$ cat config.mk
export PLATFORM = ihp-sg13g2
export DESIGN_NAME = dwrr_pkt_sched
export DESIGN_NICKNAME = d
export VERILOG_FILES = /design/src/rtl/dwrr_pkt_sched.sv
export SDC_FILE = /design/constraint.sdc
export NUM_CORES = 1
export LEC_CHECK = 0
export BUFFER_PORTS_ARGS = -buffer_cell sg13g2_buf_2
export CORE_UTILIZATION = 60
export DETAILED_ROUTE_END_ITERATION = 6
export HOLD_SLACK_MARGIN = 0.1
export PLACE_DENSITY = 0.93
export SLEW_MARGIN = 10
export SYNTH_ARGS = -nofsm -noshare
export SYNTH_HDL_FRONTEND = slang
export SYNTH_SLANG_ARGS = --single-unit
export TNS_END_PERCENT = 100
$ cat constraint.sdc
create_clock -name clk_i -period 2.56 [get_ports clk_i]
set_clock_uncertainty 0.2 [all_clocks]
set_input_delay 0.256 -clock clk_i [delete_from_list [all_inputs] [get_ports clk_i]]
set_output_delay 0.256 -clock clk_i [all_outputs]
set_load 0.05 [all_outputs]
$ cat src/rtl/dwrr_pkt_sched.sv
// ============================================================================
// Module   : dwrr_pkt_sched
// Purpose  : Deficit-weighted round-robin scheduler for multi-beat packets.
//            Holds a one-hot grant for the whole packet. A downstream stall
//            (blk_i) holds individual beats back.
// Options  : STRICT_PRI_EN - requester 0 becomes strict high priority and is
//            removed from the deficit rotation.
// Revision : 1.0 - initial release
// ============================================================================
`default_nettype none

module dwrr_pkt_sched #(
  parameter int NUM_REQS = 4,
  parameter int QWID     = 8,
  parameter int LWID     = 8,
  parameter int DWID     = QWID + 1,
  parameter int CNTWID   = (NUM_REQS > 1) ? $clog2(NUM_REQS) : 1
) (
  input  logic                     clk_i,
  input  logic                     rst_ni,
  input  logic [NUM_REQS-1:0]      reqs_i,
  input  logic [NUM_REQS*LWID-1:0] pkt_lens_i,
  input  logic [NUM_REQS*QWID-1:0] input_quantums_i,
  input  logic                     blk_i,
  output logic [NUM_REQS-1:0]      gnt_o,
  output logic [CNTWID-1:0]        gnt_idx_o,
  output logic                     beat_vld_o,
  output logic                     pkt_last_o,
  output logic                     busy_o
);

  localparam int CW = ((DWID > LWID) ? DWID : LWID) + 1;

  typedef enum logic [1:0] {
    IDLE  = 2'd0,
    VISIT = 2'd1,
    XFER  = 2'd2,
    CHECK = 2'd3
  } state_e;

  state_e            state_q, state_d;
  logic [CNTWID-1:0] ptr_q, ptr_d;
  logic [DWID-1:0]   def_q [NUM_REQS];
  logic [DWID-1:0]   def_d [NUM_REQS];
  logic [LWID-1:0]   len_q, len_d;
  logic [LWID-1:0]   beat_cnt_q, beat_cnt_d;
`ifdef STRICT_PRI_EN
  logic              pri_q, pri_d;
  state_e            ret_q, ret_d;
`endif

  logic [LWID-1:0]   len_eff [NUM_REQS];
  logic [QWID-1:0]   quant   [NUM_REQS];

  // Unpack the per-requester fields; a zero length counts as one beat.
  for (genvar gi = 0; gi < NUM_REQS; gi++) begin : g_unpack
    assign len_eff[gi] = (pkt_lens_i[gi*LWID +: LWID] == '0) ? LWID'(1)
                                                             : pkt_lens_i[gi*LWID +: LWID];
    assign quant[gi]   = input_quantums_i[gi*QWID +: QWID];
  end

  logic              p_req;
  logic [DWID-1:0]   p_def;
  logic [LWID-1:0]   p_len;
  logic [DWID:0]     sum;
  logic [DWID-1:0]   sat;
  logic              sat_ge_len;
  logic              def_ge_len;
  logic [CNTWID-1:0] xfer_idx;

  assign p_req      = reqs_i[ptr_q];
  assign p_def      = def_q[ptr_q];
  assign p_len      = len_eff[ptr_q];
  assign sum        = {1'b0, p_def} + {{(DWID+1-QWID){1'b0}}, quant[ptr_q]};
  assign sat        = sum[DWID] ? {DWID{1'b1}} : sum[DWID-1:0];
  assign sat_ge_len = CW'(sat) >= CW'(p_len);
  assign def_ge_len = CW'(p_def) >= CW'(p_len);
`ifdef STRICT_PRI_EN
  assign xfer_idx   = pri_q ? '0 : ptr_q;
`else
  assign xfer_idx   = ptr_q;
`endif

  // Round-robin successor; with strict priority, slot 0 is never visited.
  function automatic logic [CNTWID-1:0] ptr_next(input logic [CNTWID-1:0] p);
    logic [CNTWID-1:0] n;
    n = (p == CNTWID'(NUM_REQS-1)) ? '0 : p + CNTWID'(1);
`ifdef STRICT_PRI_EN
    if (n == '0) n = CNTWID'(1);
`endif
    return n;
  endfunction

  // Next-state, deficit update and output decode.
  always_comb begin
    state_d    = state_q;
    ptr_d      = ptr_q;
    def_d      = def_q;
    len_d      = len_q;
    beat_cnt_d = beat_cnt_q;
`ifdef STRICT_PRI_EN
    pri_d      = pri_q;
    ret_d      = ret_q;
`endif
    gnt_o      = '0;
    gnt_idx_o  = '0;
    beat_vld_o = 1'b0;
    pkt_last_o = 1'b0;
    busy_o     = (state_q != IDLE);

    case (state_q)
      IDLE: begin
        if (|reqs_i) state_d = VISIT;
      end

      VISIT: begin
`ifdef STRICT_PRI_EN
        if (reqs_i[0]) begin
          pri_d   = 1'b1;
          ret_d   = VISIT;
          len_d   = len_eff[0];
          state_d = XFER;
        end else if (ptr_q == '0) begin
          ptr_d = ptr_next(ptr_q);
          if (~|reqs_i) state_d = IDLE;
        end else
`endif
        if (!p_req) begin
          def_d[ptr_q] = '0;
          ptr_d        = ptr_next(ptr_q);
          if (~|reqs_i) state_d = IDLE;
        end else begin
          def_d[ptr_q] = sat;
          if (sat_ge_len) begin
            len_d   = p_len;
            state_d = XFER;
          end else begin
            ptr_d = ptr_next(ptr_q);
          end
        end
      end

      XFER: begin
        gnt_o[xfer_idx] = 1'b1;
        gnt_idx_o       = xfer_idx;
        beat_vld_o      = ~blk_i;
        if (!blk_i) begin
          if (beat_cnt_q == len_q - LWID'(1)) begin
            pkt_last_o = 1'b1;
            beat_cnt_d = '0;
`ifdef STRICT_PRI_EN
            if (pri_q) begin
              pri_d   = 1'b0;
              state_d = ret_q;
            end else
`endif
            begin
              def_d[ptr_q] = p_def - DWID'(len_q);
              state_d      = CHECK;
            end
          end else begin
            beat_cnt_d = beat_cnt_q + LWID'(1);
          end
        end
      end

      CHECK: begin
`ifdef STRICT_PRI_EN
        if (reqs_i[0]) begin
          pri_d   = 1'b1;
          ret_d   = CHECK;
          len_d   = len_eff[0];
          state_d = XFER;
        end else
`endif
        if (p_req && def_ge_len) begin
          len_d   = p_len;
          state_d = XFER;
        end else begin
          if (!p_req) def_d[ptr_q] = '0;
          ptr_d   = ptr_next(ptr_q);
          state_d = (|reqs_i) ? VISIT : IDLE;
        end
      end

      default: state_d = IDLE;
    endcase
  end

  // State registers; an asynchronous reset aborts any packet in flight.
  always_ff @(posedge clk_i or negedge rst_ni) begin
    if (!rst_ni) begin
      state_q    <= IDLE;
      ptr_q      <= '0;
      len_q      <= '0;
      beat_cnt_q <= '0;
      for (int i = 0; i < NUM_REQS; i++) def_q[i] <= '0;
`ifdef STRICT_PRI_EN
      pri_q      <= 1'b0;
      ret_q      <= IDLE;
`endif
    end else begin
      state_q    <= state_d;
      ptr_q      <= ptr_d;
      len_q      <= len_d;
      beat_cnt_q <= beat_cnt_d;
      for (int i = 0; i < NUM_REQS; i++) def_q[i] <= def_d[i];
`ifdef STRICT_PRI_EN
      pri_q      <= pri_d;
      ret_q      <= ret_d;
`endif
    end
  end

endmodule

`default_nettype wire
==> impl_results.md, run 1 <==
* Max-fanout violation count at 0
* CTS tree: done
* Sink Count at 56
* Grt ovf at 0
* Final #Nets at 846
* Final RePlAce weighted congestion at 0.569
* Initial DRC Count at 620
* Worst r2r src: ptr_q[0]$_DFFE_PN0P_
* Fmax at 397 MHz
* Outcome: completed
* Final ANT Viol Nets at 0
* Wire length per cell at 30.6 µm
* Core footprint at 14,700 µm²
* Critical path type: register to register
* Global-route wire length before repair at 34,900 µm
* Area grow syn2layout at 15.7%
* Reg clk slew, reported paths at 0.06 ns
* Hold Crit Class: register to register
* Initial antenna violation count at 0
* CP Depth at 13
* Worst setup path end: len_q[0]$_DFFE_PN0P_
* Hpwl dp at 18,000 µm
* Die height at 158 µm
* Placed Area at 9750 µm²
* Antenna Diode Count at 0
* Tap cells at 0
* Vias in the first global route at 5,149
* Number of synthesized register bits at 56
* Setup-failing EPs final at 0
* # IOs at 80
* # fillers at 655
* Clock buffer depth at 2
* Buffers & Inverters on Critical Path at 3
* Root buf cell: buf_4
* Full die area at 24,800 µm²
* CP Capture Type: register
* Syn Std Cell Area at 9020 µm²
* R2R depth at 13
* Via density at 7.45
* # port buffers at 79
* Final Hold Fails at 0
* Total track usage at 0.123
* Share of layout cells above drive strength 1 at 0.171
* Worst EP required at 2.49 ns
* Ys Warns at 1
* Num CTS Buffers at 9
* Pin count of the biggest net entering global routing at 9
* Drt drc at 0
* Maxcap violations at 0
* Reg-to-Reg End: len_q[0]$_DFFE_PN0P_
* Startpoint types: register
* Sequential area share after synthesis at 0.304
* Slew Limit Headroom at 0.818
* Commonest cells after routing, fill and taps aside: o21ai_1, buf_2, buf_1, nand2_1, dfrbpq_1
* Worst EP arrival at 2.45 ns
* Routed WL at 23,600 µm
* Syn Inst Count at 629
* Netlist cell types at 34
* Syn Area/Cell at 14.3 µm²
* Worst-Margin Slew at 0.457 ns
* Period Utilization, post-route at 0.984
* Mapped Nets at 700
* Fin area at 10,400 µm²
* Slew Limit Fails at 0
* Critical path's largest stage delay at 0.29 ns
* Drt pass-1 iters at 5
* Final TNS setup at 0 ns
* CP top delay family: compound AO/OA/AOI/OAI gates
* Metal3 Wirelength at 9170 µm
* CP startpoint: ptr_q[0]$_DFFE_PN0P_
* CTS H-tree depth at 3
* Worst skew pair latency at 0.25 ns
* Chip width at 158 µm
* Via count at 5,760
* Row count at 32
* R2R setup slack at 0.04 ns
* Metal4 wire length at 3050 µm
* Tmin final at 2.52 ns
* Top_reg_cell synth: dfrbpq_1
* CP Cell Sequence: buf_8, buf_1, mux4_1, a22oi_1, o21ai_1, nand3_1, nand4_1, nor2b_2, a221oi_1, a221oi_1, o21ai_1, buf_8, mux2_1
* Initial Util at 0.612
* Crit path max fanout at 8
* CP max stage cell: mux4_1
* Routed length on Metal2 at 11,400 µm
through the flow:
step	hold slack (ns)	cells	worst slack (ns)	util
floorplan	0.0622	629	0.245	-
global placement	0.0731	727	0.0494	0.661
detailed placement	0.0790	727	-0.0561	0.661
CTS	0.101	755	0.0283	0.688
global route	0.108	773	-0.0834	0.708
finish	0.0918	773	0.0411	0.708
cell type report:
type	instances	area, µm²	area share
Clock buffer	9	131	0.0125
Inverter	31	169	0.0162
Multi-Input combinational cell	489	5640	0.540
Sequential cell	56	2750	0.263
Timing Repair Buffer	188	1750	0.168
sequential cells by signal, indices dropped and copies added (netlist names):
name        count
state_q         2
def_q          36
ptr_q           2
len_q           8
beat_cnt_q      8
cells by family (layout without fill, tap and decap cells):
family	count (synthesis)	in the layout	synth area share
simple gates	236	236	0.225
buf+inv	84	228	0.0811
mux	38	38	0.134
flops	56	56	0.304
compound gates	185	185	0.207
xor+xnor	30	30	0.0483
worst min path at each step:
stage                     cells past startpoint                  start               endpoint  slack (ns)
after floorplan                               2  def_q[11]$_DFFE_PN0P_  def_q[11]$_DFFE_PN0P_        0.06
after detailed placement                      2  def_q[18]$_DFFE_PN0P_  def_q[18]$_DFFE_PN0P_        0.08
after CTS                                     2   def_q[5]$_DFFE_PN0P_   def_q[5]$_DFFE_PN0P_        0.10
final                                         2   def_q[2]$_DFFE_PN0P_   def_q[2]$_DFFE_PN0P_        0.09
after global placement                        2  def_q[19]$_DFFE_PN0P_  def_q[19]$_DFFE_PN0P_        0.07
after global routing                          2   def_q[2]$_DFFE_PN0P_   def_q[2]$_DFFE_PN0P_        0.11
cell usage after synthesis, types with 6 or more instances:
master	number	area (µm²)
and2_1	18	163
a22oi_1	40	434
mux4_1	26	991
xnor2_1	15	218
a21o_1	15	191
buf_2	12	109
nand2b_1	16	145
nand3b_1	6	76.2
mux2_1	12	218
nand3_1	14	127
a21oi_1	26	236
or2_1	7	63.5
a221oi_1	12	174
inv_1	31	169
xor2_1	15	218
nor2_1	43	312
buf_1	33	240
nand2_1	74	537
nor4_1	9	98.0
o21ai_1	92	835
dfrbpq_1	56	2740
nor2b_1	15	136
nor3_1	18	163
routing by layer:
metal	up-vias	part of all wire	GRT usage
Metal3	509	0.39	0.171
Metal4	18	0.13	0.0180
Metal5	-	0.00089	0
Metal2	2630	0.48	0.323
Metal1	2603	-	-
what timing repair did:
| action | in CTS | in global routing |
|---|---|---|
| setup buffers | 7 | 18 |
| endpoints found under the hold margin | 14 | 0 |
| hold buffers | 12 | 0 |
| resized for setup | 3 | 32 |
| setup endpoints to repair | 25 | 48 |
| pin swaps | 0 | 11 |
worst min-delay path: cells and delay by family, from the launching register on:
kind	cells	cell delay (ns)
AND/OR/NAND/NOR	1	0.04
flip-flops	1	0.19
AO/OA/AOI/OAI	1	0.04
Power of run 1 is not shown: default switching activity piles up to over one toggle a cycle in this logic, so the estimate is an artifact.
==> inputs of run 2 (changes only) <==
--- a/config.mk
+++ b/config.mk
@@ -10,6 +10,7 @@
 export DETAILED_ROUTE_END_ITERATION = 6
 export HOLD_SLACK_MARGIN = 0.1
 export PLACE_DENSITY = 0.93
+export REMOVE_ABC_BUFFERS = 1
 export SLEW_MARGIN = 10
 export SYNTH_ARGS = -nofsm -noshare
 export SYNTH_HDL_FRONTEND = slang
==> impl_results.md, run 2 (synthesis gave the netlist of run 1 again) <==
* Largest Register: def_q (unchanged)
* Critical path type: register to register (unchanged)
* Num CTS Buffers at 9 (unchanged)
* Drt pass-1 iters at 5 (unchanged)
* Startpoint types: register (unchanged)
* Total track usage at 0.123 (about the same)
* # IOs at 80 (unchanged)
* Registers with the most flip-flops: def_q x36, beat_cnt_q x8, len_q x8 (unchanged)
* CP Capture Type: register (unchanged)
* Hold Crit Class: register to register (unchanged)
* Wire length per cell at 30.0 µm (was 30.6 µm)
* CTS tree: done (unchanged)
* Initial antenna violation count at 0 (unchanged)
* Period Utilization, post-route at 1.02 (was 0.984)
* CP max stage cell: mux4_1 (unchanged)
* Die height at 158 µm (unchanged)
* Crit path max fanout at 8 (unchanged)
* Unrepaired setup endpoints after global routing: true
* # fillers at 675 (was 655)
* Commonest cells after routing, fill and taps aside: o21ai_1, buf_2, nand2_1, buf_1, dfrbpq_1 (was o21ai_1, buf_2, buf_1, nand2_1, dfrbpq_1)
* Antenna Diode Count at 0 (unchanged)
* Drt drc at 0 (unchanged)
* Grt ovf at 0 (unchanged)
* Final worst slack at -0.0505 ns (was 0.0411 ns)
* Final ANT Viol Nets at 0 (unchanged)
* Row count at 32 (unchanged)
* Root buf cell: buf_4 (unchanged)
* Initial DRC Count at 806 (was 620)
* Layout Cells excl Fill at 768 (was 773)
* Final RePlAce weighted congestion at 0.612 (was 0.569)
* Core footprint at 14,700 µm² (unchanged)
* Initial Util at 0.612 (unchanged)
* Clock buffer depth at 2 (unchanged)
* Slew Limit Headroom at 0.777 (was 0.818)
* Worst EP required at 2.48 ns (was 2.49 ns)
* R2R depth at 13 (unchanged)
* Area grow syn2layout at 14.7% (was 15.7%)
* Final #Nets at 841 (was 846)
* Failing checks: setup timing
* Maxcap violations at 0 (unchanged)
* Reg clk slew, reported paths at 0.05 ns (was 0.06 ns)
* Setup-failing EPs final at 9 (was 0)
* Outcome: complete, but fails checks (was completed)
* Final TNS setup at -0.304 ns (was 0 ns)
* Max-fanout violation count at 0 (unchanged)
* Cells after DPL at 719 (was 727)
* CTS H-tree depth at 3 (unchanged)
* Chip width at 158 µm (unchanged)
* Global-route wire length before repair at 35,100 µm (was 34,900 µm)
* Sink Count at 56 (unchanged)
* Via count at 5,795 (was 5,760)
* Tap cells at 0 (unchanged)
* Cell repeated most along the worst path: a221oi_1
* # port buffers at 79 (unchanged)
* Worst skew pair latency at 0.24 ns (was 0.25 ns)
* Hpwl dp at 18,000 µm (about the same)
* Worst-Margin Slew at 0.558 ns (was 0.457 ns)
* Final Hold Fails at 0 (unchanged)
* Worst EP arrival at 2.53 ns (was 2.45 ns)
* Via density at 7.55 (was 7.45)
* Largest register FFs at 36 (unchanged)
* Vias in the first global route at 5,182 (was 5,149)
* Fmax at 383 MHz (was 397 MHz)
* Commonest non-fill, non-tap cell in the layout: o21ai_1
* CP Cell Sequence: buf_8, mux4_1, a22oi_1, nor3_2, o21ai_1, buf_2, a221oi_1, nor2b_2, a221oi_1, a221oi_1, o21ai_1, buf_4, mux2_1 (was buf_8, buf_1, mux4_1, a22oi_1, o21ai_1, nand3_1, nand4_1, nor2b_2, a221oi_1, a221oi_1, o21ai_1, buf_8, mux2_1)
* Tmin final at 2.61 ns (was 2.52 ns)
* Critical path's largest stage delay at 0.26 ns (was 0.29 ns)
* Slew Limit Fails at 0 (unchanged)
* Pin count of the biggest net entering global routing at 9 (unchanged)
* Share of layout cells above drive strength 1 at 0.151 (was 0.171)
* Routed WL at 23,000 µm (was 23,600 µm)
* Hold-critical path depth at 2 (unchanged)
* Full die area at 24,800 µm² (unchanged)
## run 2: cell types whose count changed in the layout (fill, tap and decap cells not counted), sizes merged
| cell | before | now |
|---|---|---|
| buf | 185 | 178 |
| dlygate4sd3 | 12 | 14 |
## run 2: worst paths after layout
kind,slack [ns],start,endpoint
worst max-delay path,-0.05,ptr_q[1]$_DFFE_PN0P_,len_q[2]$_DFFE_PN0P_
worst min-delay path,0.10,def_q[6]$_DFFE_PN0P_,def_q[6]$_DFFE_PN0P_
worst max register to register,-0.05,ptr_q[1]$_DFFE_PN0P_,len_q[2]$_DFFE_PN0P_
worst min register to register,0.10,def_q[6]$_DFFE_PN0P_,def_q[6]$_DFFE_PN0P_
max in group asynchronous,1.03,rst_ni,def_q[24]$_DFFE_PN0P_
min in group asynchronous,0.41,rst_ni,len_q[3]$_DFFE_PN0P_
## run 2: per-stage QoR
step           hold WS (ns)   util  setup slack, ns  cell area [µm²]
6_report              0.101  0.701          -0.0505            10300
5_1_grt               0.109  0.701           -0.150            10300
4_1_cts               0.100  0.686          0.00379            10100
3_5_place_dp         0.0773  0.658          -0.0490             9700
3_3_place_gp         0.0716  0.658           0.0772             9700
2_1_floorplan        0.0622      -           -0.773             8460
## run 2: per-layer routing
metal | routed length (µm) | vias up | share of wire | track usage
Metal1 | - | 2594 | - | -
Metal4 | 3080 | 15 | 0.13 | 0.0138
Metal2 | 10000 | 2656 | 0.44 | 0.310
Metal5 | 83 | - | 0.0036 | 0
Metal3 | 9810 | 530 | 0.43 | 0.185
## run 2: critical path, delay by kind of cell (launching register included)
family / cells / cell delay, ns
multiplexers: 2 / 0.43
buffers and inverters: 3 / 0.37
AND/OR/NAND/NOR: 2 / 0.25
flip-flops: 1 / 0.21
AO/OA/AOI/OAI: 6 / 1.02
## run 2: cell type report
type,count,area [µm²],share of cell area
clock buffers,9,131,0.0126
multi-input cells,489,5580,0.540
flip-flops and latches,56,2750,0.266
repair buffers,183,1710,0.166
inverters,31,169,0.0163
## run 2: timing repair
item / in CTS / in global routing
setup buffers: 4 / 24
endpoints found under the hold margin: 16 / 0
hold buffers: 14 / 0
endpoints found under the setup margin: 8 / 23
pin swaps: 4 / 16
gates resized for setup: 3 / 12
Power of run 2 is left out for the same reason.
==> inputs of run 3 (changes only) <==
--- a/config.mk
+++ b/config.mk
@@ -5,6 +5,7 @@
 export SDC_FILE = /design/constraint.sdc
 export NUM_CORES = 1
 export LEC_CHECK = 0
+export ABC_CLOCK_PERIOD_IN_PS = 2440
 export BUFFER_PORTS_ARGS = -buffer_cell sg13g2_buf_2
 export CORE_UTILIZATION = 60
 export DETAILED_ROUTE_END_ITERATION = 6
==> constraint.sdc (replaced) <==
create_clock -name clk_i -period 2.44 [get_ports clk_i]
set_clock_uncertainty 0.2 [all_clocks]
set_input_delay 0.244 -clock clk_i [delete_from_list [all_inputs] [get_ports clk_i]]
set_output_delay 0.244 -clock clk_i [all_outputs]
set_load 0.05 [all_outputs]
==> impl_results.md, run 3 (synthesis gave the netlist of run 1 again) <==
* Outcome: complete, but fails checks (unchanged)
* Failing checks: setup timing (unchanged)
* Worst r2r src: ptr_q[0]$_DFFE_PN0P_ (was ptr_q[1]$_DFFE_PN0P_)
* Final Hold Fails at 0 (unchanged)
* R2R depth at 14 (was 13)
* Period Utilization, post-route at 1.01 (was 1.02)
* # port buffers at 79 (unchanged)
* Hold Crit Class: register to register (unchanged)
* Worst skew pair latency at 0.24 ns (about the same)
* Initial DRC Count at 550 (was 806)
* Routed length on Metal2 at 10,200 µm (was 10,000 µm)
* Final Util at 0.703 (was 0.701)
* Final RePlAce weighted congestion at 0.609 (was 0.612)
* Slew Limit Fails at 0 (unchanged)
* Largest Register: def_q (unchanged)
* Tap cells at 0 (unchanged)
* Area of the multi-input gates at 5570 µm² (was 5580 µm²)
* Metal4 wire length at 3040 µm (was 3080 µm)
* Worst-Margin Slew at 0.558 ns (about the same)
* Final worst slack at -0.0175 ns (was -0.0505 ns)
* Maxcap violations at 0 (unchanged)
* Sequential cell area at 2750 µm² (unchanged)
* Final ANT Viol Nets at 0 (unchanged)
* Worst-case hold path end point: def_q[29]$_DFFE_PN0P_ (was def_q[6]$_DFFE_PN0P_)
* Unrepaired setup endpoints after global routing: true (unchanged)
* Vias in the first global route at 5,149 (was 5,182)
* Share of layout cells above drive strength 1 at 0.151 (about the same)
* Drt pass-1 iters at 5 (unchanged)
* CP Capture Type: register (unchanged)
* Slew Limit Headroom at 0.777 (about the same)
* Full die area at 24,800 µm² (unchanged)
* CTS H-tree depth at 3 (unchanged)
* Clock buffer depth at 2 (unchanged)
* Routed WL at 23,000 µm (about the same)
* Die height at 158 µm (unchanged)
* Global-route wire length before repair at 34,300 µm (was 35,100 µm)
* # IOs at 80 (unchanged)
* Largest register FFs at 36 (unchanged)
* Total track usage at 0.120 (was 0.123)
* Startpoint types: register (unchanged)
* Tmin final at 2.46 ns (was 2.61 ns)
* CP Cell Sequence: buf_8, mux4_1, buf_1, buf_1, xor2_1, xnor2_1, nor3_1, nor4_1, or4_1, o21ai_1, a221oi_1, o21ai_1, buf_8, mux2_1 (was buf_8, mux4_1, a22oi_1, nor3_2, o21ai_1, buf_2, a221oi_1, nor2b_2, a221oi_1, a221oi_1, o21ai_1, buf_4, mux2_1)
* Via density at 7.40 (was 7.55)
* # fillers at 666 (was 675)
* Setup-failing EPs final at 8 (was 9)
* Hold-critical path depth at 2 (unchanged)
* R2R setup slack at -0.02 ns (was -0.05 ns)
* Critical path type: register to register (unchanged)
* Commonest non-fill, non-tap cell in the layout: o21ai_1 (unchanged)
* Core footprint at 14,700 µm² (unchanged)
* Pin count of the biggest net entering global routing at 9 (unchanged)
* Hpwl dp at 17,900 µm (was 18,000 µm)
* Max-fanout violation count at 0 (unchanged)
* Num CTS Buffers at 9 (unchanged)
* Fmax at 407 MHz (was 383 MHz)
* Root buf cell: buf_4 (unchanged)
* Hold WS at 0.102 ns (was 0.101 ns)
* Final #Nets at 852 (was 841)
* Commonest cells after routing, fill and taps aside: o21ai_1, buf_1, buf_2, nand2_1, dfrbpq_1 (was o21ai_1, buf_2, nand2_1, buf_1, dfrbpq_1)
* Row count at 32 (unchanged)
* HP Start: def_q[29]$_DFFE_PN0P_ (was def_q[6]$_DFFE_PN0P_)
* Crit path max fanout at 8 (unchanged)
* Sink Count at 56 (unchanged)
* Reg clk slew, reported paths at 0.05 ns (about the same)
* Metal3 Wirelength at 9720 µm (was 9810 µm)
* CTS tree: done (unchanged)
* Antenna Diode Count at 0 (unchanged)
* Worst EP required at 2.36 ns (was 2.48 ns)
* Registers with the most flip-flops: def_q x36, beat_cnt_q x8, len_q x8 (unchanged)
* Reg-to-Reg End: len_q[5]$_DFFE_PN0P_ (was len_q[2]$_DFFE_PN0P_)
* Wire length per cell at 29.6 µm (was 30.0 µm)
* Worst EP arrival at 2.38 ns (was 2.53 ns)
* Via count at 5,765 (was 5,795)
* Initial antenna violation count at 0 (unchanged)
* Chip width at 158 µm (unchanged)
* Critical path's largest stage delay at 0.27 ns (was 0.26 ns)
* Area grow syn2layout at 15.0% (was 14.7%)
* Drt drc at 0 (unchanged)
* Initial Util at 0.612 (unchanged)
* Grt ovf at 0 (unchanged)
* CP max stage cell: mux4_1 (unchanged)
run 3: worst max path at each step:
stage / startpoint / endpoint / slack, ns / cells after the start
CTS: ptr_q[0]$_DFFE_PN0P_ / len_q[1]$_DFFE_PN0P_ / 0.002 / 14
finish: ptr_q[0]$_DFFE_PN0P_ / len_q[5]$_DFFE_PN0P_ / -0.02 / 14
detailed placement: ptr_q[0]$_DFFE_PN0P_ / len_q[1]$_DFFE_PN0P_ / -0.06 / 14
global placement: ptr_q[1]$_DFFE_PN0P_ / len_q[1]$_DFFE_PN0P_ / 0.05 / 13
floorplan: ptr_q[1]$_DFFE_PN0P_ / len_q[3]$_DFFE_PN0P_ / -0.89 / 10
global route: ptr_q[1]$_DFFE_PN0P_ / len_q[5]$_DFFE_PN0P_ / -0.17 / 13
run 3: critical path, delay by kind of cell, from the launching register on:
| kind | cells | cell delay, ns |
|---|---|---|
| xor gates and xnor gates | 2 | 0.27 |
| buffers and inverters | 4 | 0.39 |
| DFF | 1 | 0.22 |
| muxes | 2 | 0.43 |
| AOI/OAI and AO/OA | 3 | 0.33 |
| and+or+nand+nor | 3 | 0.50 |
run 3: timing repair:
item                                    in CTS  in global routing
endpoints found under the hold margin        6                  0
endpoints found under the setup margin      10                 22
setup buffers                                4                 22
hold buffers                                 6                  0
resized for setup                            9                 11
pin swaps                                    7                 16
run 3: per-layer routing:
metal	share of wire	GRT usage	vias up
Metal5	0.0026	0	-
Metal3	0.42	0.183	542
Metal2	0.44	0.304	2602
Metal1	-	-	2613
Metal4	0.13	0.00717	8
run 3: stage by stage:
| stage | instance area (µm²) | std cells | setup TNS (ns) | setup WS (ns) |
|---|---|---|---|---|
| global placement | 9880 | 738 | 0 | 0.0492 |
| floorplan | 8460 | 576 | -17.72 | -0.893 |
| global route | 10400 | 779 | -1.65 | -0.170 |
| CTS | 10200 | 757 | 0 | 0.00157 |
| detailed placement | 9880 | 738 | -0.438 | -0.0563 |
| finish | 10400 | 779 | -0.101 | -0.0175 |
run 3: cell type report:
cell class	count	share of cell area
repair buffers	194	0.169
flip-flops and latches	56	0.265
multi-input cells	489	0.537
clock buffers	9	0.0126
inverters	31	0.0163
Power of run 3 is left out for the same reason.
